--- src/rtl/muntjac_pkg.sv ---
// Shared CSR encodings and privilege levels for the Muntjac core.
// Also holds the CSR read-modify-write helper used by the counter block.
package muntjac_pkg;

  typedef enum logic [1:0] {
    CSR_OP_READ  = 2'b00,
    CSR_OP_WRITE = 2'b01,
    CSR_OP_SET   = 2'b10,
    CSR_OP_CLEAR = 2'b11
  } csr_op_e;

  typedef enum logic [1:0] {
    PRIV_LVL_U = 2'b00,
    PRIV_LVL_S = 2'b01,
    PRIV_LVL_H = 2'b10,
    PRIV_LVL_M = 2'b11
  } priv_lvl_e;

  typedef enum logic [11:0] {
    CSR_MCOUNTINHIBIT = 12'h320,
    CSR_MHPMEVENT3    = 12'h323,
    CSR_MCYCLE        = 12'hB00,
    CSR_MINSTRET      = 12'hB02,
    CSR_MHPMCOUNTER3  = 12'hB03,
    CSR_CYCLE         = 12'hC00,
    CSR_INSTRET       = 12'hC02,
    CSR_HPMCOUNTER3   = 12'hC03
  } csr_num_e;

  localparam int unsigned CSR_HPM_MAX_COUNTERS   = 29;
  localparam int unsigned CSR_MCOUNTINHIBIT_CY   = 0;
  localparam int unsigned CSR_MCOUNTINHIBIT_IR   = 2;
  localparam int unsigned CSR_MCOUNTINHIBIT_HPM3 = 3;

  function automatic logic [63:0] csr_apply(csr_op_e op, logic [63:0] old, logic [63:0] wdata);
    logic [63:0] res;
    res = old;
    case (op)
      CSR_OP_WRITE: res = wdata;
      CSR_OP_SET:   res = old | wdata;
      CSR_OP_CLEAR: res = old & ~wdata;
      default:      res = old;
    endcase
    return res;
  endfunction

endpackage

--- src/rtl/muntjac_hpm_counter.sv ---
// One wrapping event counter; a write beats a same-cycle increment and never flags overflow.
// New value and the one-cycle overflow pulse appear the cycle after inc/we.
module muntjac_hpm_counter #(
  parameter int unsigned Width = 64
) (
  input  logic             clk,
  input  logic             rst,
  input  logic             inc,
  input  logic             inhibit,
  input  logic             we,
  input  logic [Width-1:0] wdata,
  output logic [Width-1:0] value,
  output logic             overflow
);

  always_ff @(posedge clk) begin
    if (rst) begin
      value    <= '0;
      overflow <= 1'b0;
    end else if (we) begin
      value    <= wdata;
      overflow <= 1'b0;
    end else if (inc && !inhibit) begin
      value    <= value + Width'(1);
      overflow <= &value;
    end else begin
      overflow <= 1'b0;
    end
  end

endmodule

--- src/rtl/muntjac_hpm_counters.sv ---
// Machine/user counter CSRs: mcycle, minstret, mhpmcounterN, mhpmeventN and mcountinhibit.
// Reads are combinational with pre-update data; writes and increments land on the next edge.
module muntjac_hpm_counters
  import muntjac_pkg::*;
#(
  parameter int unsigned NumCounters  = 4,
  parameter int unsigned CounterWidth = 40,
  parameter int unsigned NumEvents    = 16
) (
  input  logic        clk_i,
  input  logic        rst_i,
  input  logic        csr_valid_i,
  input  logic [1:0]  csr_op_i,
  input  logic [11:0] csr_addr_i,
  input  logic [63:0] csr_wdata_i,
  input  logic [1:0]  priv_lvl_i,
  input  logic [31:0] mcounteren_i,
  input  logic [31:0] scounteren_i,
  input  logic [NumEvents-1:0] events_i,
  input  logic        instret_i,
  output logic        csr_hit_o,
  output logic        csr_illegal_o,
  output logic [63:0] csr_rdata_o,
  output logic [31:0] overflow_o
);

  localparam int unsigned NC = (NumCounters > 0) ? NumCounters : 1;
  localparam logic [11:0] AddrMCnt = CSR_MCYCLE;
  localparam logic [11:0] AddrUCnt = CSR_CYCLE;
  localparam logic [11:0] AddrMCfg = CSR_MCOUNTINHIBIT;
  localparam logic [31:0] InhibitMask =
      32'h5 | (((32'd1 << NumCounters) - 32'd1) << CSR_MCOUNTINHIBIT_HPM3);

  csr_op_e   op;
  priv_lvl_e priv;
  logic [4:0]  idx;
  logic        space_b, space_c, space_e, illegal, wr_en;
  logic [63:0] old_val, new_val;
  logic [7:0]  evt_wdata;
  logic [31:0] inhibit;
  logic [7:0]  evt_sel [NC];
  logic [CounterWidth-1:0] hpm_val [NC];
  logic [NC-1:0] hpm_inc, hpm_ovf;
  logic [63:0] mcycle, minstret;
  logic        cy_ovf, ir_ovf;

  assign op   = csr_op_e'(csr_op_i);
  assign priv = priv_lvl_e'(priv_lvl_i);
  assign idx  = csr_addr_i[4:0];

  // Index 1 in the counter spaces is TIME, which lives elsewhere.
  assign space_b   = (csr_addr_i[11:5] == AddrMCnt[11:5]) && (idx != 5'd1);
  assign space_c   = (csr_addr_i[11:5] == AddrUCnt[11:5]) && (idx != 5'd1);
  assign space_e   = (csr_addr_i[11:5] == AddrMCfg[11:5]) && (idx == 5'd0 || idx >= 5'd3);
  assign csr_hit_o = space_b | space_c | space_e;

  always_comb begin
    illegal = 1'b0;
    if ((space_b || space_e) && priv != PRIV_LVL_M) illegal = 1'b1;
    if (space_c) begin
      if (op != CSR_OP_READ) illegal = 1'b1;
      if (priv == PRIV_LVL_S && !mcounteren_i[idx]) illegal = 1'b1;
      if (priv == PRIV_LVL_U && !(mcounteren_i[idx] & scounteren_i[idx])) illegal = 1'b1;
    end
  end

  assign csr_illegal_o = csr_valid_i & csr_hit_o & illegal;
  assign wr_en = csr_valid_i & csr_hit_o & ~illegal & (op != CSR_OP_READ) & ~rst_i;

  always_comb begin
    old_val = '0;
    if (space_b || space_c) begin
      if (idx == 5'd0) old_val = mcycle;
      if (idx == 5'd2) old_val = minstret;
      for (int k = 0; k < NumCounters; k++)
        if (idx == 5'(k + 3)) old_val = 64'(hpm_val[k]);
    end else if (space_e) begin
      if (idx == 5'd0) old_val = 64'(inhibit);
      for (int k = 0; k < NumCounters; k++)
        if (idx == 5'(k + 3)) old_val = 64'(evt_sel[k]);
    end
  end

  assign new_val     = csr_apply(op, old_val, csr_wdata_i);
  assign evt_wdata   = (new_val > 64'(NumEvents)) ? 8'd0 : new_val[7:0];
  assign csr_rdata_o = (csr_valid_i && csr_hit_o && !illegal && !rst_i) ? old_val : '0;

  always_ff @(posedge clk_i) begin
    if (rst_i) begin
      inhibit <= '0;
      for (int k = 0; k < NC; k++) evt_sel[k] <= '0;
    end else if (wr_en && space_e) begin
      if (idx == 5'd0) inhibit <= new_val[31:0] & InhibitMask;
      for (int k = 0; k < NumCounters; k++)
        if (idx == 5'(k + 3)) evt_sel[k] <= evt_wdata;
    end
  end

  always_comb begin
    hpm_inc = '0;
    for (int k = 0; k < NumCounters; k++)
      for (int e = 1; e <= NumEvents; e++)
        if (evt_sel[k] == 8'(e) && events_i[e-1]) hpm_inc[k] = 1'b1;
  end

  muntjac_hpm_counter #(.Width(64)) u_mcycle (
    .clk(clk_i), .rst(rst_i), .inc(1'b1), .inhibit(inhibit[CSR_MCOUNTINHIBIT_CY]),
    .we(wr_en && space_b && idx == 5'd0), .wdata(new_val), .value(mcycle), .overflow(cy_ovf)
  );

  muntjac_hpm_counter #(.Width(64)) u_minstret (
    .clk(clk_i), .rst(rst_i), .inc(instret_i), .inhibit(inhibit[CSR_MCOUNTINHIBIT_IR]),
    .we(wr_en && space_b && idx == 5'd2), .wdata(new_val), .value(minstret), .overflow(ir_ovf)
  );

  for (genvar k = 0; k < NC; k++) begin : g_hpm
    if (k < NumCounters) begin : g_on
      muntjac_hpm_counter #(.Width(CounterWidth)) u_cnt (
        .clk(clk_i), .rst(rst_i), .inc(hpm_inc[k]), .inhibit(inhibit[k+3]),
        .we(wr_en && space_b && idx == 5'(k + 3)), .wdata(new_val[CounterWidth-1:0]),
        .value(hpm_val[k]), .overflow(hpm_ovf[k])
      );
    end else begin : g_off
      assign hpm_val[k] = '0;
      assign hpm_ovf[k] = 1'b0;
    end
  end

  always_comb begin
    overflow_o = '0;
    overflow_o[CSR_MCOUNTINHIBIT_CY] = cy_ovf;
    overflow_o[CSR_MCOUNTINHIBIT_IR] = ir_ovf;
    for (int k = 0; k < NumCounters; k++) overflow_o[k+3] = hpm_ovf[k];
  end

endmodule

--- config.mk ---
export PLATFORM = asap7
export DESIGN_NAME = muntjac_hpm_counters
export DESIGN_NICKNAME = d
export VERILOG_FILES = /design/src/rtl/muntjac_pkg.sv /design/src/rtl/muntjac_hpm_counter.sv /design/src/rtl/muntjac_hpm_counters.sv
export SDC_FILE = /design/constraint.sdc
export NUM_CORES = 1
export LEC_CHECK = 0
export BUFFER_PORTS_ARGS = -buffer_cell BUFx2_ASAP7_75t_R
export CAP_MARGIN = 10
export CELL_PAD_IN_SITES_DETAIL_PLACEMENT = 0
export CELL_PAD_IN_SITES_GLOBAL_PLACEMENT = 1
export CORE_MARGIN = 1.2
export CORE_UTILIZATION = 40
export CORNER = BC
export CTS_BUF_LIST = BUFx16f_ASAP7_75t_R
export CTS_CLUSTER_DIAMETER = 10
export DETAILED_ROUTE_END_ITERATION = 10
export GPL_TIMING_DRIVEN = 0
export PLACE_DENSITY = 0.7
export SLEW_MARGIN = 30
export SYNTH_ARGS = -nofsm -noshare
export SYNTH_HDL_FRONTEND = slang
export SYNTH_SLANG_ARGS = --single-unit
--- constraint.sdc ---
# times in ps, capacitances in fF
create_clock -name clk_i -period 685 [get_ports clk_i]
set_clock_uncertainty 15 [all_clocks]
set_input_delay 34.25 -clock clk_i [delete_from_list [all_inputs] [get_ports clk_i]]
set_output_delay 34.25 -clock clk_i [all_outputs]
set_load 2 [all_outputs]
--- asap7_excerpts/config.mk ---
# Excerpt of asap7/config.mk
# A value set with ?= is a default, which the design's own settings replace.
export DONT_USE_CELLS          = *x1p*_ASAP7* *xp*_ASAP7*
export DONT_USE_CELLS          += SDF* ICG*
export PLACE_DENSITY ?= 0.60
export MIN_ROUTING_LAYER       ?= M2
export MIN_CLK_ROUTING_LAYER   ?= M4
export MAX_ROUTING_LAYER       ?= M7
--- asap7_excerpts/tech.lef ---
# Excerpt of asap7/lef/asap7_tech_1x_201209.lef
LAYER M1
  TYPE ROUTING ;
  DIRECTION VERTICAL ;
  PITCH 0.036 ;
  WIDTH 0.018 ;
END M1
LAYER M2
  TYPE ROUTING ;
  DIRECTION HORIZONTAL ;
  WIDTH 0.018 ;
  PITCH 0.045 0.036 ;
END M2
LAYER M3
  TYPE ROUTING ;
  DIRECTION VERTICAL ;
  PITCH 0.036 ;
  WIDTH 0.018 ;
END M3
LAYER M4
  TYPE ROUTING ;
  DIRECTION HORIZONTAL ;
  PITCH 0.048 ;
  WIDTH 0.024 ;
END M4
LAYER M5
  TYPE ROUTING ;
  DIRECTION VERTICAL ;
  PITCH 0.048 ;
  WIDTH 0.024 ;
END M5
LAYER M6
  TYPE ROUTING ;
  DIRECTION HORIZONTAL ;
  PITCH 0.064 ;
  WIDTH 0.032 ;
END M6
LAYER M7
  TYPE ROUTING ;
  DIRECTION VERTICAL ;
  PITCH 0.064 ;
  WIDTH 0.032 ;
  TYPE ROUTING ;
  DIRECTION VERTICAL ;
END M7
# Excerpt of asap7/lef/asap7sc7p5t_28_R_1x_220121a.lef
SITE asap7sc7p5t
  CLASS CORE ;
  SIZE 0.054 BY 0.270 ;
END asap7sc7p5t
--- asap7_excerpts/setRC.tcl ---
# Excerpt of asap7/setRC.tcl
# kohm/um and fF/um, for estimates until the routed wires are extracted.
set_layer_rc -layer M2 -resistance 4.62311E-02 -capacitance 1.84542E-01
set_layer_rc -layer M3 -resistance 3.63251E-02 -capacitance 1.53955E-01
set_layer_rc -layer M4 -resistance 2.03083E-02 -capacitance 1.89434E-01
set_layer_rc -layer M5 -resistance 1.93005E-02 -capacitance 1.71593E-01
set_layer_rc -layer M6 -resistance 1.18619E-02 -capacitance 1.76146E-01
set_layer_rc -layer M7 -resistance 1.25311E-02 -capacitance 1.47030E-01
set_wire_rc -signal -resistance 3.23151E-02 -capacitance 1.73323E-01
set_wire_rc -clock -resistance 5.13971E-02 -capacitance 1.44549E-01
--- asap7_excerpts/cells.lib ---
/* Excerpt of the cell library that the flow read, with its values unchanged. Cells: for some kinds
   of gate, the type with the most instances after synthesis of run 1. It also covers part of the
   worst setup path after layout of run 1. Delay tables are given for some arcs of that path. The
   other tables are samples, cut to their first index points. Units and nominal conditions, the same
   in each file, are given once. Everything else is left out. */
/* asap7/lib/NLDM/asap7sc7p5t_INVBUF_RVT_FF_nldm_220122.lib.gz */
library (asap7sc7p5t_INVBUF_RVT_FF_nldm_211120) {
  delay_model : table_lookup;
  capacitive_load_unit (1,ff);
  leakage_power_unit : "1pW";
  time_unit : "1ps";
  voltage_unit : "1V";
  nom_temperature : 0;
  nom_voltage : 0.77;
  operating_conditions (PVT_0P77V_0C) {
    process : 1;
    temperature : 0;
    voltage : 0.77;
  }
  cell (BUFx2_ASAP7_75t_R) {
    area : 0.0729;
    leakage_power () {
      value : 86.9786;
    }
    pin (Y) {
      direction : output;
      function : "A";
    }
    pin (A) {
      direction : input;
      capacitance : 0.577042;
      rise_capacitance : 0.577042;
      fall_capacitance : 0.576706;
    }
  }
}
/* asap7/lib/NLDM/asap7sc7p5t_OA_RVT_FF_nldm_211120.lib.gz */
library (asap7sc7p5t_OA_RVT_FF_nldm_211120) {
  lu_table_template (delay_template_7x7_x1) {
    variable_1 : input_net_transition;
    variable_2 : total_output_net_capacitance;
  }
  cell (OA211x2_ASAP7_75t_R) {
    area : 0.11664;
    pin (Y) {
      direction : output;
      function : "(A1 * B * C) + (A2 * B * C)";
      timing () {
        related_pin : "A1";
        timing_sense : positive_unate;
        timing_type : combinational;
        cell_fall (delay_template_7x7_x1) {
          index_1 ("5, 10, 20, 40, 80, 160, 320");
          index_2 ("1.44, 2.88, 5.76, 11.52, 23.04, 46.08, 92.16");
          values ( \
            "22.3442, 25.1284, 29.6738, 37.3822, 51.3795, 78.402, 132.084", \
            "23.382, 26.1797, 30.7215, 38.4405, 52.4282, 79.4527, 133.122", \
            "25.5373, 28.3181, 32.8476, 40.5566, 54.5544, 81.5686, 135.231", \
            "29.6306, 32.4652, 37.0322, 44.7566, 58.7274, 85.7134, 139.375", \
            "35.9326, 38.8888, 43.6299, 51.5342, 65.6721, 92.6947, 146.304", \
            "45.5305, 48.688, 53.6975, 61.8847, 76.2066, 103.418, 157.27", \
            "60.4809, 63.9684, 69.401, 77.8479, 92.7163, 119.754, 173.453" \
          );
        }
      }
    }
    pin (A1) {
      direction : input;
      capacitance : 0.541166;
      rise_capacitance : 0.536639;
      fall_capacitance : 0.541166;
    }
    pin (A2) {
      direction : input;
      capacitance : 0.570419;
      rise_capacitance : 0.570067;
      fall_capacitance : 0.570419;
    }
    pin (B) {
      direction : input;
      capacitance : 0.437017;
      rise_capacitance : 0.437017;
      fall_capacitance : 0.430291;
    }
    pin (C) {
      direction : input;
      capacitance : 0.447261;
      rise_capacitance : 0.447261;
      fall_capacitance : 0.439142;
    }
  }
}
/* asap7/lib/NLDM/asap7sc7p5t_SIMPLE_RVT_FF_nldm_211120.lib.gz */
library (asap7sc7p5t_SIMPLE_RVT_FF_nldm_250407) {
  lu_table_template (delay_template_7x7) {
    variable_1 : input_net_transition;
    variable_2 : total_output_net_capacitance;
  }
  power_lut_template (power_template_7x7) {
    variable_1 : input_transition_time;
    variable_2 : total_output_net_capacitance;
  }
  cell (AND2x2_ASAP7_75t_R) {
    area : 0.08748;
    cell_leakage_power : 91.3895;
    leakage_power () {
      value : 91.3895;
    }
    pin (Y) {
      direction : output;
      function : "(A * B)";
      internal_power () {
        related_pin : "B";
        rise_power (power_template_7x7) {
          index_1 ("5, 10, 20");
          index_2 ("1.44, 2.88, 5.76");
          values ( \
            "0.577474, 0.596758, 0.615319", \
            "0.568742, 0.585598, 0.606037", \
            "0.557753, 0.568179, 0.590072" \
          );
        }
      }
    }
    pin (A) {
      direction : input;
      capacitance : 0.565527;
      rise_capacitance : 0.565527;
      fall_capacitance : 0.554236;
    }
    pin (B) {
      direction : input;
      capacitance : 0.577011;
      rise_capacitance : 0.576139;
      fall_capacitance : 0.577011;
    }
  }
  cell (NOR2x1_ASAP7_75t_R) {
    area : 0.08748;
    pin (Y) {
      direction : output;
      function : "(!A * !B)";
      timing () {
        related_pin : "A";
        timing_sense : negative_unate;
        timing_type : combinational;
        cell_fall (delay_template_7x7) {
          index_1 ("5, 10, 20, 40, 80, 160, 320");
          index_2 ("0.72, 1.44, 2.88, 5.76, 11.52, 23.04, 46.08");
          values ( \
            "6.96654, 8.75091, 12.1944, 18.948, 32.341, 59.0431, 112.399", \
            "8.47459, 10.2766, 13.7406, 20.5226, 33.9263, 60.629, 113.963", \
            "10.7685, 13.0528, 16.8839, 23.7075, 37.1277, 63.8568, 117.242", \
            "13.8616, 16.8677, 21.8466, 29.9675, 43.6113, 70.3589, 123.718", \
            "18.0619, 21.9238, 28.4973, 39.1519, 55.9191, 83.3349, 136.721", \
            "23.8376, 28.8276, 37.3514, 51.4132, 73.4674, 107.691, 162.808", \
            "31.9482, 38.4618, 49.5851, 67.7862, 96.8577, 141.957, 211.3" \
          );
        }
      }
    }
    pin (A) {
      direction : input;
      capacitance : 1.08944;
      rise_capacitance : 1.05275;
      fall_capacitance : 1.08944;
    }
    pin (B) {
      direction : input;
      capacitance : 1.10419;
      rise_capacitance : 1.10419;
      fall_capacitance : 1.10223;
    }
  }
  cell (OR5x1_ASAP7_75t_R) {
    area : 0.11664;
    pin (Y) {
      direction : output;
      function : "(A) + (B) + (C) + (D) + (E)";
      timing () {
        related_pin : "D";
        timing_sense : positive_unate;
        timing_type : combinational;
        cell_fall (delay_template_7x7) {
          index_1 ("5, 10, 20, 40, 80, 160, 320");
          index_2 ("0.72, 1.44, 2.88, 5.76, 11.52, 23.04, 46.08");
          values ( \
            "31.0154, 34.1902, 39.3472, 47.8413, 62.5728, 89.858, 143.277", \
            "31.9488, 35.1254, 40.2692, 48.7728, 63.4906, 90.7866, 144.206", \
            "33.6021, 36.7786, 41.9195, 50.4247, 65.15, 92.4509, 145.871", \
            "36.3921, 39.5975, 44.7668, 53.2798, 68.0244, 95.3381, 148.739", \
            "40.2084, 43.5131, 48.8743, 57.6098, 72.5667, 99.9795, 153.383", \
            "46.3699, 49.8347, 55.3851, 64.3203, 79.5006, 107.21, 160.851", \
            "57.3596, 61.1592, 67.1435, 76.5934, 92.1576, 120.086, 173.673" \
          );
        }
      }
    }
    pin (A) {
      direction : input;
      capacitance : 0.56734;
      rise_capacitance : 0.56734;
      fall_capacitance : 0.565436;
    }
    pin (B) {
      direction : input;
      capacitance : 0.522478;
      rise_capacitance : 0.511084;
      fall_capacitance : 0.522478;
    }
    pin (C) {
      direction : input;
      capacitance : 0.520474;
      rise_capacitance : 0.508527;
      fall_capacitance : 0.520474;
    }
    pin (D) {
      direction : input;
      capacitance : 0.52088;
      rise_capacitance : 0.508005;
      fall_capacitance : 0.52088;
    }
    pin (E) {
      direction : input;
      capacitance : 0.561649;
      rise_capacitance : 0.547954;
      fall_capacitance : 0.561649;
    }
  }
}
/* asap7/lib/NLDM/asap7sc7p5t_SEQ_RVT_FF_nldm_220123.lib */
library (asap7sc7p5t_SEQ_RVT_FF_nldm_220123) {
  power_lut_template (passive_power_template_7x1) {
    variable_1 : input_transition_time;
  }
  cell (DFFHQNx1_ASAP7_75t_R) {
    area : 0.2916;
    leakage_power () {
      value : 150.698;
    }
    pin (QN) {
      direction : output;
      function : "IQN";
    }
    pin (CLK) {
      direction : input;
      capacitance : 0.52201;
      rise_capacitance : 0.517449;
      fall_capacitance : 0.52201;
      internal_power () {
        when : "(!D * !QN)";
        fall_power (passive_power_template_7x1) {
          index_1 ("5, 10");
          values ( \
            "0.729938, 0.724046" \
          );
        }
      }
    }
    pin (D) {
      direction : input;
      capacitance : 0.62135;
      rise_capacitance : 0.62135;
      fall_capacitance : 0.619256;
    }
    ff (IQN,IQNN) {
      clocked_on : "CLK";
      next_state : "!D";
    }
  }
}
Cells and area after synthesis of run 1, for the excerpt's cell types

Cells by type:

| cell type                     | number | area of all instances (µm²) |
|---|---|---|
| DFFHQNx1                      | 320    | 93.312 |
| AND2x2                        | 278    | 24.319 |
| BUFx2                         | 251    | 18.298 |
| NOR2x1                        | 194    | 16.971 |
| OA211x2                       | 88     | 10.264 |
| OR5x1                         | 75     | 8.748 |
| types not in the excerpt (38) | 2015   | 216.003 |
| total                         | 3221   | 387.915 |

Slew, load and delay along the final worst setup path of run 1

Loads are pin plus wire capacitance. Wire resistance can move a delay away from a plain table lookup.

Kind: input -> output
Input arrival: 34.2 ps

Arc by arc:

| cell type | pins  | edge in and out | input wire delay (ps) | input transition (ps) | fanout | output load (fF) | arc delay (ps) |
|---|---|---|---|---|---|---|---|
| BUFx2     | A->Y  | rise->rise      | 0.1                   | 0.2                   | 5      | 5.79             | 17.1 |
| INVx1     | A->Y  | rise->fall      | 1.5                   | 21.6                  | 4      | 5.00             | 19.6 |
| BUFx2     | A->Y  | fall->fall      | 0.6                   | 29.7                  | 10     | 14.75            | 34.3 |
| BUFx2     | A->Y  | fall->fall      | 7.0                   | 48.5                  | 10     | 12.92            | 36.7 |
| OA211x2   | C->Y  | fall->fall      | 0.7                   | 39.7                  | 1      | 0.84             | 37.7 |
| AO21x1    | B->Y  | fall->fall      | 0.1                   | 9.8                   | 1      | 0.68             | 15.9 |
| OA211x2   | A1->Y | fall->fall      | 0.1                   | 7.6                   | 1      | 3.60             | 26.4 |
| OR5x1     | D->Y  | fall->fall      | 1.1                   | 17.7                  | 1      | 1.09             | 34.8 |
| AND3x1    | C->Y  | fall->fall      | 0.1                   | 13.3                  | 1      | 1.03             | 14.9 |
| AOI211x1  | A1->Y | fall->rise      | 0.1                   | 9.2                   | 4      | 3.44             | 20.8 |
| NOR2x1    | B->Y  | rise->fall      | 0.2                   | 42.0                  | 9      | 12.04            | 41.6 |
| NAND3x1   | B->Y  | fall->rise      | 6.0                   | 73.5                  | 9      | 10.44            | 58.5 |
| NOR2x1    | A->Y  | rise->fall      | 0.5                   | 81.3                  | 1      | 0.86             | 18.9 |
| BUFx2     | A->Y  | fall->fall      | 0.1                   | 21.1                  | 1      | 2.21             | 19.5 |

Arrival time: 449.2 ps
Data required time: 635.8 ps
Setup slack: 186.6 ps

==> results of run 1 <==
## layout by cell type, fill, tap and decap left out, types with 10 or more instances in the layout
cell,instances
BUFx3,24
OAI22x1,47
AND5x1,11
OA22x2,39
OR4x1,114
BUFx16f,28
AOI211x1,21
OA211x2,88
AND3x1,174
AO221x1,21
XNOR2x2,123
OR3x1,241
AND4x1,28
OAI21x1,76
AOI21x1,50
BUFx2,505
OR5x1,75
AO32x1,29
NOR2x1,194
OA222x2,18
AND2x2,278
INVx1,76
OA21x2,154
OR2x2,90
AO21x1,231
TIELOx1,26
XOR2x2,140
DFFHQNx1,320
NOR3x1,10
AO22x1,12
AOI22x1,12
NAND2x1,235
## registers in the layout, summed over array words and instances (netlist names)
signal and flops:
g_hpm.g_on.u_cnt.overflow 4, u_mcycle.overflow 1, u_minstret.value 64, evt_sel 20, u_minstret.overflow 1, u_mcycle.value 64
inhibit 6, g_hpm.g_on.u_cnt.value 160
## tightest hold or removal path, cell delays in order
cell and delay [ps]:
BUFx2 11, BUFx2 14, AO32x1 18, OA211x2 23
## Yosys cell counts (2+ instances only)
cell	instances
BUFx6f	9
AOI221x1	3
OR4x1	114
OA21x2	154
OA22x2	39
AND3x1	174
AO31x2	2
OR2x2	90
OA33x2	7
NAND3x1	5
AO22x1	12
OAI21x1	76
AOI211x1	21
AO21x1	231
DFFHQNx1	320
OA222x2	18
BUFx3	24
AO33x2	2
AND2x2	278
XOR2x2	140
OA211x2	88
OR3x1	241
INVx1	74
NAND2x1	235
AO32x1	29
NOR2x1	194
AOI21x1	50
AND4x1	28
XNOR2x2	123
AO221x1	21
AND5x1	11
AND2x4	3
AO211x2	2
BUFx4f	3
NOR3x1	10
BUFx2	251
AOI22x1	12
OR5x1	75
OAI22x1	47
## routing by layer
metal  share of wire, %  up-vias  track usage [%]
M6                 0.27        4            0.132
M2                   32    20229             38.3
M4                   17      684             10.6
M5                  6.0       40             6.64
M3                   44     4007             35.1
M1                    -    12104                -
M7               0.0055        -                0
## final cells by class
type                            instances  area (um^2)  area share (%)
Sequential cell                       320         93.3            21.8
Buffer                                288         22.3            5.21
Clock inverter                         19         3.98           0.928
Clock buffer                           28         8.98            2.09
Tie cell                               26         1.14           0.265
Tap cell                              286         8.34            1.94
Inverter                               74         3.24           0.755
Timing Repair Buffer                  254         18.5            4.32
Multi-Input combinational cell       2538          269            62.7
## cell families (layout without fill, tap and decap cells)
group / Yosys count / in the layout / synth area share (%)
AO/OA/AOI/OAI: 814 / 814 / 23.9
buffers and inverters: 362 / 663 / 6.59
AND/OR/NAND/NOR: 1461 / 1461 / 34.5
XOR/XNOR: 263 / 263 / 10.9
other: 1 / 26 / 0.0113
flip-flops: 320 / 320 / 24.1
## metrics by stage
step	instances	power, uW
5_1_grt	3833	1750
6_report	3833	1730
3_5_place_dp	3765	990
2_1_floorplan	3246	900
3_3_place_gp	3765	989
4_1_cts	3833	1720
## power by group
part / internal, uW / switching [uW] / leakage [uW]
logic: 103 / 166 / 0.238
clock network: 400 / 357 / 0.0110
registers: 706 / 2.07 / 0.0528
## final timing paths
path,slack [ps],to,cells after the start,startpoint
worst min register to register,36,g_hpm[3].g_on.u_cnt.overflow,2,g_hpm[3].g_on.u_cnt.value[39]
worst max-delay path,187,csr_rdata_o[51],14,csr_addr_i[1]
worst min-delay path,9,u_minstret.value[56],4,csr_wdata_i[56]
worst max register to register,230,evt_sel[1][2],12,u_mcycle.value[30]
==> tab_implementation.tex, run 1 <==
\begin{tabular}{lr}
\hline
Metric & Value \\
\hline
\multicolumn{2}{l}{\textbf{Synth}} \\
\quad Fraction of the yosys area taken by sequential cells & 24.1\% \\
\quad Library cells used by synthesis & 44 \\
\quad Biggest area contributors in the synthesized netlist & DFFHQNx1 24\%, AND2x2 6.3\%, XOR2x2 5.8\%, OR3x1 5.4\%, NAND2x1 5.3\% \\
\quad Share of the synthesized area in the top cell type & 24.1\% \\
\quad Share of flip-flops with an asynchronous set or reset after synthesis & 0\% \\
\quad Area of the mapped netlist & 388 um\^{}2 \\
\quad Synthesized instance count & 3,221 \\
\quad Yosys warns & 1 \\
\quad Cell taking the most area after synthesis & DFFHQNx1 \\
\quad Commonest register cell after synthesis & DFFHQNx1 \\
\quad Post-synthesis sequential element count & 320 \\
\quad Mean cell area of the mapped netlist & 0.120 um\^{}2 \\
\multicolumn{2}{l}{\textbf{Placed design}} \\
\quad Cell area after placement & 414 um\^{}2 \\
\quad Number of input and output port buffers inserted & 233 \\
\quad Detailed-placement wirelength estimate & 13,900 um \\
\quad Weighted congestion at the end of routability-driven global placement & 0.700 \\
\quad Worst setup slack after placement & 190 ps \\
\multicolumn{2}{l}{\textbf{STA}} \\
\quad Count of final setup violators & 0 \\
\quad Unrepaired setup endpoints after global routing & no \\
\quad Final number of max-transition violations & 0 \\
\quad Rel. slew slack & 44.7\% \\
\quad Final critical-path required period & 498 ps \\
\quad Final hold violations & 0 \\
\quad Transition time at the pin with the least slew margin & 177 ps \\
\quad Maximum clock frequency & 2010 MHz \\
\quad Ratio of final minimum period to clock period & 72.8\% \\
\quad Sum of negative setup slack & 0 ps \\
\quad Worst hold slack after final layout & 8.69 ps \\
\quad Final worst slack & 187 ps \\
\multicolumn{2}{l}{\textbf{Clock network}} \\
\quad Clock buffers created by TritonCTS & 26 \\
\quad Post-CTS resize count & 0 \\
\quad Number of buffers added for setup after CTS & 0 \\
\quad Maximum buffer depth of the clock tree & 3 \\
\quad \# hold bufs at CTS & 21 \\
\quad Clock tree from TritonCTS & done \\
\quad TritonCTS Sinks & 320 \\
\quad CTS H-tree depth & 1 \\
\quad Insertion delay to the later sink of the worst-skew pair & 68 ps \\
\quad Library cell used as clock root buffer & BUFx16f \\
\quad Reg clk slew, reported paths & 13 ps \\
\multicolumn{2}{l}{\textbf{Global routing}} \\
\quad GRT Residual Overflow & 0 \\
\quad Largest net degree at the start of global routing & 22 \\
\quad Number of global-route vias before repair & 30,691 \\
\quad Global-route wire length before repair & 23,500 um \\
\quad Tot GR Track Use & 18.4\% \\
\multicolumn{2}{l}{\textbf{Worst setup path}} \\
\quad Critical Path Source Type & input port \\
\quad Worst path top cell family by delay & simple AND/OR/NAND/NOR gates \\
\quad Cell with the largest stage delay on the worst path & NAND3x1 \\
\quad Count of buffering cells on the critical path with inverters included & 5 \\
\quad Critical path's most frequent cell & BUFx2 \\
\quad Worst endpoint required time & 636 ps \\
\quad Type of the worst setup path & input port to primary output \\
\quad Data arrival, critical path & 449 ps \\
\quad List of cells traversed by the critical path & BUFx2 > INVx1 > BUFx2 > BUFx2 > OA211x2 > AO21x1 > OA211x2 > OR5x1 > AND3x1 > AOI211x1 > NOR2x1 > NAND3x1 > NOR2x1 > BUFx2 \\
\quad Crit Path Max Fanout & 10 \\
\quad CP Capture Type & primary output \\
\quad Delay of the slowest critical-path stage & 59 ps \\
\multicolumn{2}{l}{\textbf{Drt}} \\
\quad Number of vias per cell after detailed routing & 9.67 \\
\quad Routed vias & 37,068 \\
\quad Average detailed-routed wire length per instance & 4.76 um \\
\quad M3 wirelength from detailed routing & 8040 um \\
\quad Pre-antenna DRT Iters & 6 \\
\quad Drt first-iter violations & 953 \\
\quad Total wire length & 18,200 um \\
\quad Routed length on M2 & 5860 um \\
\quad Total DRC errors in the routed layout & 0 \\
\quad M4 layer wire length in the routed design & 3190 um \\
\quad Routed Antenna Nets & 0 \\
\multicolumn{2}{l}{\textbf{Worst hold path}} \\
\quad Path type of the worst min-delay path & input port to flip-flop \\
\multicolumn{2}{l}{\textbf{Pwr}} \\
\quad Leak pwr & 0.301 uW \\
\quad Worst IR drop on VDD & 2.90 mV \\
\quad Power density over cell area & 4040 nW/um\^{}2 \\
\multicolumn{2}{l}{\textbf{Floorplan}} \\
\quad Core area & 956 um\^{}2 \\
\quad Number of rows created at floorplan & 114 \\
\quad Boundary Pins & 262 \\
\quad Die Wd & 33.5 um \\
\quad Die area & 1130 um\^{}2 \\
\quad Floorplan die height & 33.5 um \\
\quad Starting density of the core & 40.6\% \\
\multicolumn{2}{l}{\textbf{Cells and area}} \\
\quad Fillcell total & 5,060 \\
\quad Fraction of final layout cells sized beyond drive strength 1 & 43.3\% \\
\quad Layout area overhead & 10.5\% \\
\quad Antenna diode instance count & 0 \\
\quad Count of nets after finishing & 3,692 \\
\quad Finished layout cell area & 429 um\^{}2 \\
\quad Final Util & 44.9\% \\
\multicolumn{2}{l}{\textbf{Run status}} \\
\quad Outcome & finished, final reports clean \\
\multicolumn{2}{l}{\textbf{Run}} \\
\quad Max cap viols & 0 \\
\hline
\end{tabular}
No activity file was read; power rests on OpenSTA's default activity.
==> inputs of run 2 (changes only) <==
==> constraint.sdc (replaced) <==
# times in ps, capacitances in fF
create_clock -name clk_i -period 500 [get_ports clk_i]
set_clock_uncertainty 15 [all_clocks]
set_input_delay 25 -clock clk_i [delete_from_list [all_inputs] [get_ports clk_i]]
set_output_delay 25 -clock clk_i [all_outputs]
set_load 2 [all_outputs]
==> tab_implementation.tex, run 2 (synthesis results as in run 1) <==
\begin{tabular}{lr}
\hline
Metric & Value \\
\hline
\multicolumn{2}{l}{\textbf{Worst hold path}} \\
\quad Beginning of the worst hold path & csr\_wdata\_i[51] \\
\quad Worst Hold Path Cells & 5 (+1) \\
\quad Hold worst-path end & u\_minstret.value[51] \\
\quad Path type of the worst min-delay path & input port to flip-flop \\
\multicolumn{2}{l}{\textbf{STA}} \\
\quad Rel. slew slack & 42.6\% (-2.1 points) \\
\quad Worst hold slack after final layout & 6.81 ps (-1.88 ps) \\
\quad Final hold violations & 0 (unchanged) \\
\quad Final number of max-transition violations & 0 (unchanged) \\
\quad Ratio of final minimum period to clock period & 96.1\% \\
\quad Maximum clock frequency & 2080 MHz \\
\quad Sum of negative setup slack & 0 ps (unchanged) \\
\quad Count of final setup violators & 0 (unchanged) \\
\quad Transition time at the pin with the least slew margin & 184 ps (+6.82 ps) \\
\quad Unrepaired setup endpoints after global routing & no \\
\quad Final critical-path required period & 480 ps \\
\multicolumn{2}{l}{\textbf{Floorplan}} \\
\quad Die area & 1130 um\^{}2 (unchanged) \\
\quad Core area & 956 um\^{}2 (unchanged) \\
\quad Boundary Pins & 262 (unchanged) \\
\quad Number of rows created at floorplan & 114 (unchanged) \\
\quad Floorplan die height & 33.5 um (unchanged) \\
\quad Starting density of the core & 40.6\% (unchanged) \\
\quad Die Wd & 33.5 um (unchanged) \\
\multicolumn{2}{l}{\textbf{Drt}} \\
\quad Drt first-iter violations & 915 (-4.0\%) \\
\quad Routed vias & 37,281 (+0.57\%) \\
\quad Number of vias per cell after detailed routing & 9.67 (about the same) \\
\quad Total wire length & 18,300 um (+0.24\%) \\
\quad Pre-antenna DRT Iters & 6 (unchanged) \\
\quad Total DRC errors in the routed layout & 0 (unchanged) \\
\quad Average detailed-routed wire length per instance & 4.74 um (-0.33\%) \\
\quad Routed Antenna Nets & 0 (unchanged) \\
\multicolumn{2}{l}{\textbf{Clock network}} \\
\quad TritonCTS Sinks & 320 (unchanged) \\
\quad Reg clk slew, reported paths & 13 ps (about the same) \\
\quad Number of buffers added for setup after CTS & 0 (unchanged) \\
\quad \# hold bufs at CTS & 43 (+100\%) \\
\quad Clock buffers created by TritonCTS & 26 (unchanged) \\
\quad Library cell used as clock root buffer & BUFx16f \\
\quad Post-CTS resize count & 0 (unchanged) \\
\quad Clock tree from TritonCTS & done \\
\quad CTS H-tree depth & 1 (unchanged) \\
\quad Insertion delay to the later sink of the worst-skew pair & 68 ps (about the same) \\
\quad Maximum buffer depth of the clock tree & 3 (unchanged) \\
\multicolumn{2}{l}{\textbf{Cells and area}} \\
\quad Antenna diode instance count & 0 (unchanged) \\
\quad Area taken by multi-input logic gates & 269 um\^{}2 (unchanged) \\
\quad Finished layout cell area & 430 um\^{}2 (+0.37\%) \\
\quad Layout area overhead & 11.0\% \\
\quad Top reg by flops & g\_hpm.g\_on.u\_cnt.value \\
\quad Fraction of final layout cells sized beyond drive strength 1 & 43.7\% (+0.35 points) \\
\quad Highest-count cells in the layout ignoring fill and taps & 527 x BUFx2, 320 x DFFHQNx1, 278 x AND2x2 \\
\quad Fillcell total & 5,062 (+0.040\%) \\
\quad Most frequent standard cell in the layout excluding fill and tap cells & BUFx2 \\
\quad Count of nets after finishing & 3,714 (+0.60\%) \\
\quad Max FFs per register & 160 (unchanged) \\
\quad Register cell area after layout & 93.3 um\^{}2 (unchanged) \\
\quad Biggest registers after layout & g\_hpm.g\_on.u\_cnt.value x160, u\_mcycle.value x64, u\_minstret.value x64 \\
\multicolumn{2}{l}{\textbf{Pwr}} \\
\quad Leak pwr & 0.302 uW (+0.35\%) \\
\quad Power density over cell area & 5540 nW/um\^{}2 (+37\%) \\
\quad Worst IR drop on VDD & 3.98 mV (+37\%) \\
\multicolumn{2}{l}{\textbf{Worst setup path}} \\
\quad Crit Path Max Fanout & 10 (unchanged) \\
\quad Worst r2r dst & evt\_sel[1][2] \\
\quad CP Capture Type & primary output \\
\quad Worst endpoint required time & 460 ps (-176 ps) \\
\quad First element of the critical path & csr\_addr\_i[1] \\
\quad Flop-to-flop setup slack & 42 ps (-187 ps) \\
\quad Data arrival, critical path & 440 ps (-9 ps) \\
\quad Type of the worst setup path & input port to primary output \\
\quad Start of the worst register-to-register path & u\_mcycle.value[30] \\
\quad R2R depth & 12 (unchanged) \\
\quad Critical Path Source Type & input port \\
\multicolumn{2}{l}{\textbf{Global routing}} \\
\quad Number of global-route vias before repair & 30,814 (+0.40\%) \\
\quad M2 track demand over resource in global routing & 38.4\% (about the same) \\
\quad M3 Usage GRT & 35.1\% (+0.050 points) \\
\quad Tot GR Track Use & 18.5\% (+0.035 points) \\
\quad Grt M4 use & 10.7\% (+0.085 points) \\
\quad Largest net degree at the start of global routing & 22 (unchanged) \\
\quad Global-route wire length before repair & 23,600 um (+0.25\%) \\
\quad Layer carrying the most global-route usage & M2 \\
\quad GRT Residual Overflow & 0 (unchanged) \\
\multicolumn{2}{l}{\textbf{Run}} \\
\quad Max cap viols & 0 (unchanged) \\
\multicolumn{2}{l}{\textbf{Placed design}} \\
\quad Weighted congestion at the end of routability-driven global placement & 0.700 (unchanged) \\
\quad Cell area after placement & 414 um\^{}2 (unchanged) \\
\quad Detailed-placement wirelength estimate & 13,900 um (unchanged) \\
\quad Number of input and output port buffers inserted & 233 (unchanged) \\
\multicolumn{2}{l}{\textbf{Run status}} \\
\quad Outcome & finished, final reports clean \\
\hline
\end{tabular}
[run 2: worst max-delay path, cell delays in order]
cell and delay [ps]:
BUFx2 17, INVx1 20, BUFx2 34, BUFx2 37
OA211x2 38, AO21x1 16, OA211x2 26, OR5x1 35
AND3x1 15, AOI211x1 21, NOR2x1 43, NAND3x1 59
NOR2x1 19, BUFx2 20
[run 2: metrics by stage]
step | std cells | power, uW | setup slack (ps) | util [%]
4_1_cts | 3855 | 2360 | 31.9 | 45.0
6_report | 3855 | 2380 | 19.7 | 45.0
2_1_floorplan | 3246 | 1230 | 117 | -
3_5_place_dp | 3765 | 1360 | 14.6 | 43.4
3_3_place_gp | 3765 | 1350 | 14.8 | 43.4
5_1_grt | 3855 | 2400 | 13.8 | 45.0
[run 2: routing by layer]
layer | vias up | routed length, um
M2 | 20365 | 5930
M5 | 38 | 1100
M7 | - | 0
M4 | 712 | 3150
M6 | 2 | 38
M1 | 12148 | -
M3 | 4016 | 8060
[run 2: cell type report]
| class | instances | share of cell area, % |
|---|---|---|
| well taps | 286 | 1.94 |
| multi-input cells | 2538 | 62.5 |
| repair buffers | 276 | 4.67 |
| flip-flops and latches | 320 | 21.7 |
| tie cells | 26 | 0.264 |
| plain buffers | 288 | 5.19 |
| inverters | 74 | 0.752 |
| clock buffers | 28 | 2.09 |
| clock inverters | 19 | 0.925 |
[run 2: where the power goes]
part	switching, uW	leakage [uW]	internal [uW]
logic	229	0.239	145
registers	2.84	0.0528	967
clock network	492	0.0110	548
[run 2: worst max path at each step]
stage,cells past startpoint,to
6_report,14,csr_rdata_o[51]
5_1_grt,14,csr_rdata_o[51]
4_1_cts,14,csr_rdata_o[51]
3_5_place_dp,15,evt_sel[1][2]
3_3_place_gp,15,evt_sel[1][2]
2_1_floorplan,11,u_mcycle.value[55]
==> inputs of run 3 (changes only) <==
--- a/config.mk
+++ b/config.mk
@@ -17,6 +17,7 @@
 export DETAILED_ROUTE_END_ITERATION = 10
 export GPL_TIMING_DRIVEN = 0
 export PLACE_DENSITY = 0.7
+export RECOVER_POWER = 100
 export SLEW_MARGIN = 30
 export SYNTH_ARGS = -nofsm -noshare
 export SYNTH_HDL_FRONTEND = slang
==> tab_implementation.tex, run 3 (synthesis results as in run 1) <==
\begin{tabular}{lr}
\hline
Metric & Value \\
\hline
\multicolumn{2}{l}{\textbf{Worst setup path}} \\
\quad CP Capture Type & primary output \\
\quad Critical Path Source Type & input port \\
\quad Type of the worst setup path & input port to primary output \\
\quad Crit Path Max Fanout & 10 (unchanged) \\
\quad Worst endpoint required time & 460 ps (about the same) \\
\quad Data arrival, critical path & 453 ps (+13 ps) \\
\multicolumn{2}{l}{\textbf{Floorplan}} \\
\quad Floorplan die height & 33.5 um (unchanged) \\
\quad Die Wd & 33.5 um (unchanged) \\
\quad Starting density of the core & 40.6\% (unchanged) \\
\quad Boundary Pins & 262 (unchanged) \\
\quad Die area & 1130 um\^{}2 (unchanged) \\
\quad Number of rows created at floorplan & 114 (unchanged) \\
\quad Core area & 956 um\^{}2 (unchanged) \\
\multicolumn{2}{l}{\textbf{Pwr}} \\
\quad Power density over cell area & 5540 nW/um\^{}2 (about the same) \\
\quad Worst IR drop on VDD & 3.72 mV (-6.6\%) \\
\quad Leak pwr & 0.301 uW (-0.51\%) \\
\multicolumn{2}{l}{\textbf{Drt}} \\
\quad Total DRC errors in the routed layout & 0 (unchanged) \\
\quad Routed Antenna Nets & 0 (unchanged) \\
\quad Total wire length & 18,300 um (-0.11\%) \\
\quad Drt first-iter violations & 943 (+3.1\%) \\
\quad Average detailed-routed wire length per instance & 4.73 um (-0.11\%) \\
\quad Number of vias per cell after detailed routing & 9.67 (about the same) \\
\quad Routed vias & 37,288 (+0.019\%) \\
\quad Pre-antenna DRT Iters & 6 (unchanged) \\
\multicolumn{2}{l}{\textbf{Run}} \\
\quad Max cap viols & 0 (unchanged) \\
\multicolumn{2}{l}{\textbf{STA}} \\
\quad Ratio of final minimum period to clock period & 98.6\% (+2.5 points) \\
\quad Maximum clock frequency & 2030 MHz (-2.5\%) \\
\quad Rel. slew slack & 44.4\% (+1.8 points) \\
\quad Count of final setup violators & 0 (unchanged) \\
\quad Transition time at the pin with the least slew margin & 178 ps (-5.74 ps) \\
\quad Unrepaired setup endpoints after global routing & no \\
\quad Sum of negative setup slack & 0 ps (unchanged) \\
\quad Final critical-path required period & 493 ps (+12.5 ps) \\
\quad Final hold violations & 0 (unchanged) \\
\quad Final number of max-transition violations & 0 (unchanged) \\
\multicolumn{2}{l}{\textbf{Global routing}} \\
\quad Tot GR Track Use & 18.5\% (unchanged) \\
\quad Number of global-route vias before repair & 30,814 (unchanged) \\
\quad Largest net degree at the start of global routing & 22 (unchanged) \\
\quad Global-route wire length before repair & 23,600 um (unchanged) \\
\quad GRT Residual Overflow & 0 (unchanged) \\
\multicolumn{2}{l}{\textbf{Clock network}} \\
\quad CTS H-tree depth & 1 (unchanged) \\
\quad Clock buffers created by TritonCTS & 26 (unchanged) \\
\quad TritonCTS Sinks & 320 (unchanged) \\
\quad Insertion delay to the later sink of the worst-skew pair & 67 ps (about the same) \\
\quad Post-CTS resize count & 0 (unchanged) \\
\quad Reg clk slew, reported paths & 13 ps (about the same) \\
\quad Library cell used as clock root buffer & BUFx16f \\
\quad Maximum buffer depth of the clock tree & 3 (unchanged) \\
\quad Clock tree from TritonCTS & done \\
\multicolumn{2}{l}{\textbf{Cells and area}} \\
\quad Most frequent standard cell in the layout excluding fill and tap cells & BUFx2 \\
\quad Top reg by flops & g\_hpm.g\_on.u\_cnt.value \\
\quad Antenna diode instance count & 0 (unchanged) \\
\quad Post-Layout Cell Count & 3,855 (unchanged) \\
\quad Fraction of final layout cells sized beyond drive strength 1 & 43.6\% (about the same) \\
\quad Biggest registers after layout & g\_hpm.g\_on.u\_cnt.value x160, u\_mcycle.value x64, u\_minstret.value x64 \\
\quad Count of nets after finishing & 3,714 (unchanged) \\
\quad Fillcell total & 5,075 (+0.26\%) \\
\quad Layout area overhead & 10.8\% \\
\quad Max FFs per register & 160 (unchanged) \\
\quad Highest-count cells in the layout ignoring fill and taps & 546 x BUFx2, 320 x DFFHQNx1, 280 x AND2x2 \\
\multicolumn{2}{l}{\textbf{Placed design}} \\
\quad Detailed-placement wirelength estimate & 13,900 um (unchanged) \\
\quad Number of input and output port buffers inserted & 233 (unchanged) \\
\quad Placed Cells & 3,765 (unchanged) \\
\quad Weighted congestion at the end of routability-driven global placement & 0.700 (unchanged) \\
\multicolumn{2}{l}{\textbf{Run status}} \\
\quad Outcome & finished, final reports clean \\
\multicolumn{2}{l}{\textbf{Worst hold path}} \\
\quad Path type of the worst min-delay path & input port to flip-flop \\
\hline
\end{tabular}
run 3: changes by cell type in the layout (fill, tap and decap cells not counted):
cell    delta
BUFx3     -14
BUFx6f     -4
OR4x1      +1
BUFx4f     -1
AND2x2     +2
BUFx2     +19
AND2x4     -2
OR4x2      -1
run 3: report_power, final:
group | switching (uW) | internal, uW | total, uW
Combinational | 229 | 144 | 373
Sequential | 2.87 | 967 | 970
Clock | 489 | 547 | 1040
run 3: metal layers:
layer / global-route usage, % / vias to the layer above / routed length [um]
M7: 0 / - / 0
M6: 0.132 / 0 / 33
M5: 6.66 / 28 / 1100
M4: 10.7 / 680 / 3160
M3: 35.1 / 4068 / 8060
M2: 38.4 / 20364 / 5900
M1: - / 12148 / -
run 3: worst paths after layout:
check,from,endpoint,slack (ps),depth (start not counted)
max,csr_addr_i[2],csr_rdata_o[39],7,15
max reg2reg,u_mcycle.value[30],evt_sel[1][2],31,12
min reg2reg,u_mcycle.value[63],u_mcycle.overflow,36,2
min,csr_wdata_i[4],u_mcycle.value[4],7,6
run 3: critical path: stages:
cell     delay, ps
BUFx2           18
OR4x1           53
OR2x2           29
BUFx2           22
BUFx6f          22
AND2x2          23
NAND2x1         21
AO22x1          34
AND3x1          29
INVx1           22
NOR2x1          41
AND2x4          26
BUFx2           27
AND3x1          24
BUFx2           16
run 3: timing repair:
| item | 4_1_cts | 5_1_grt |
|---|---|---|
| hold buffers | 43 | 0 |
| setup buffers | 0 | 0 |
| hold endpoints to repair | 54 | 0 |
run 3: per-stage QoR:
stage	worst slack [ps]	cell area, um^2	power [uW]	util (%)	hold slack, ps
4_1_cts	31.9	430	2360	45.0	0.172
3_5_place_dp	14.6	414	1360	43.4	38.3
6_report	7.14	430	2380	45.0	7.23
3_3_place_gp	14.8	414	1350	43.4	38.9
2_1_floorplan	117	389	1230	-	20.6
5_1_grt	10.4	430	2400	45.0	4.99
run 3: final cells by class:
class | count | area [um^2] | area share, %
Inverter | 74 | 3.24 | 0.753
Clock buffer | 28 | 8.98 | 2.09
Multi-Input combinational cell | 2538 | 269 | 62.6
Buffer | 288 | 21.8 | 5.07
Tap cell | 286 | 8.34 | 1.94
Tie cell | 26 | 1.14 | 0.265
Timing Repair Buffer | 276 | 20.1 | 4.68
Clock inverter | 19 | 3.98 | 0.926
Sequential cell | 320 | 93.3 | 21.7
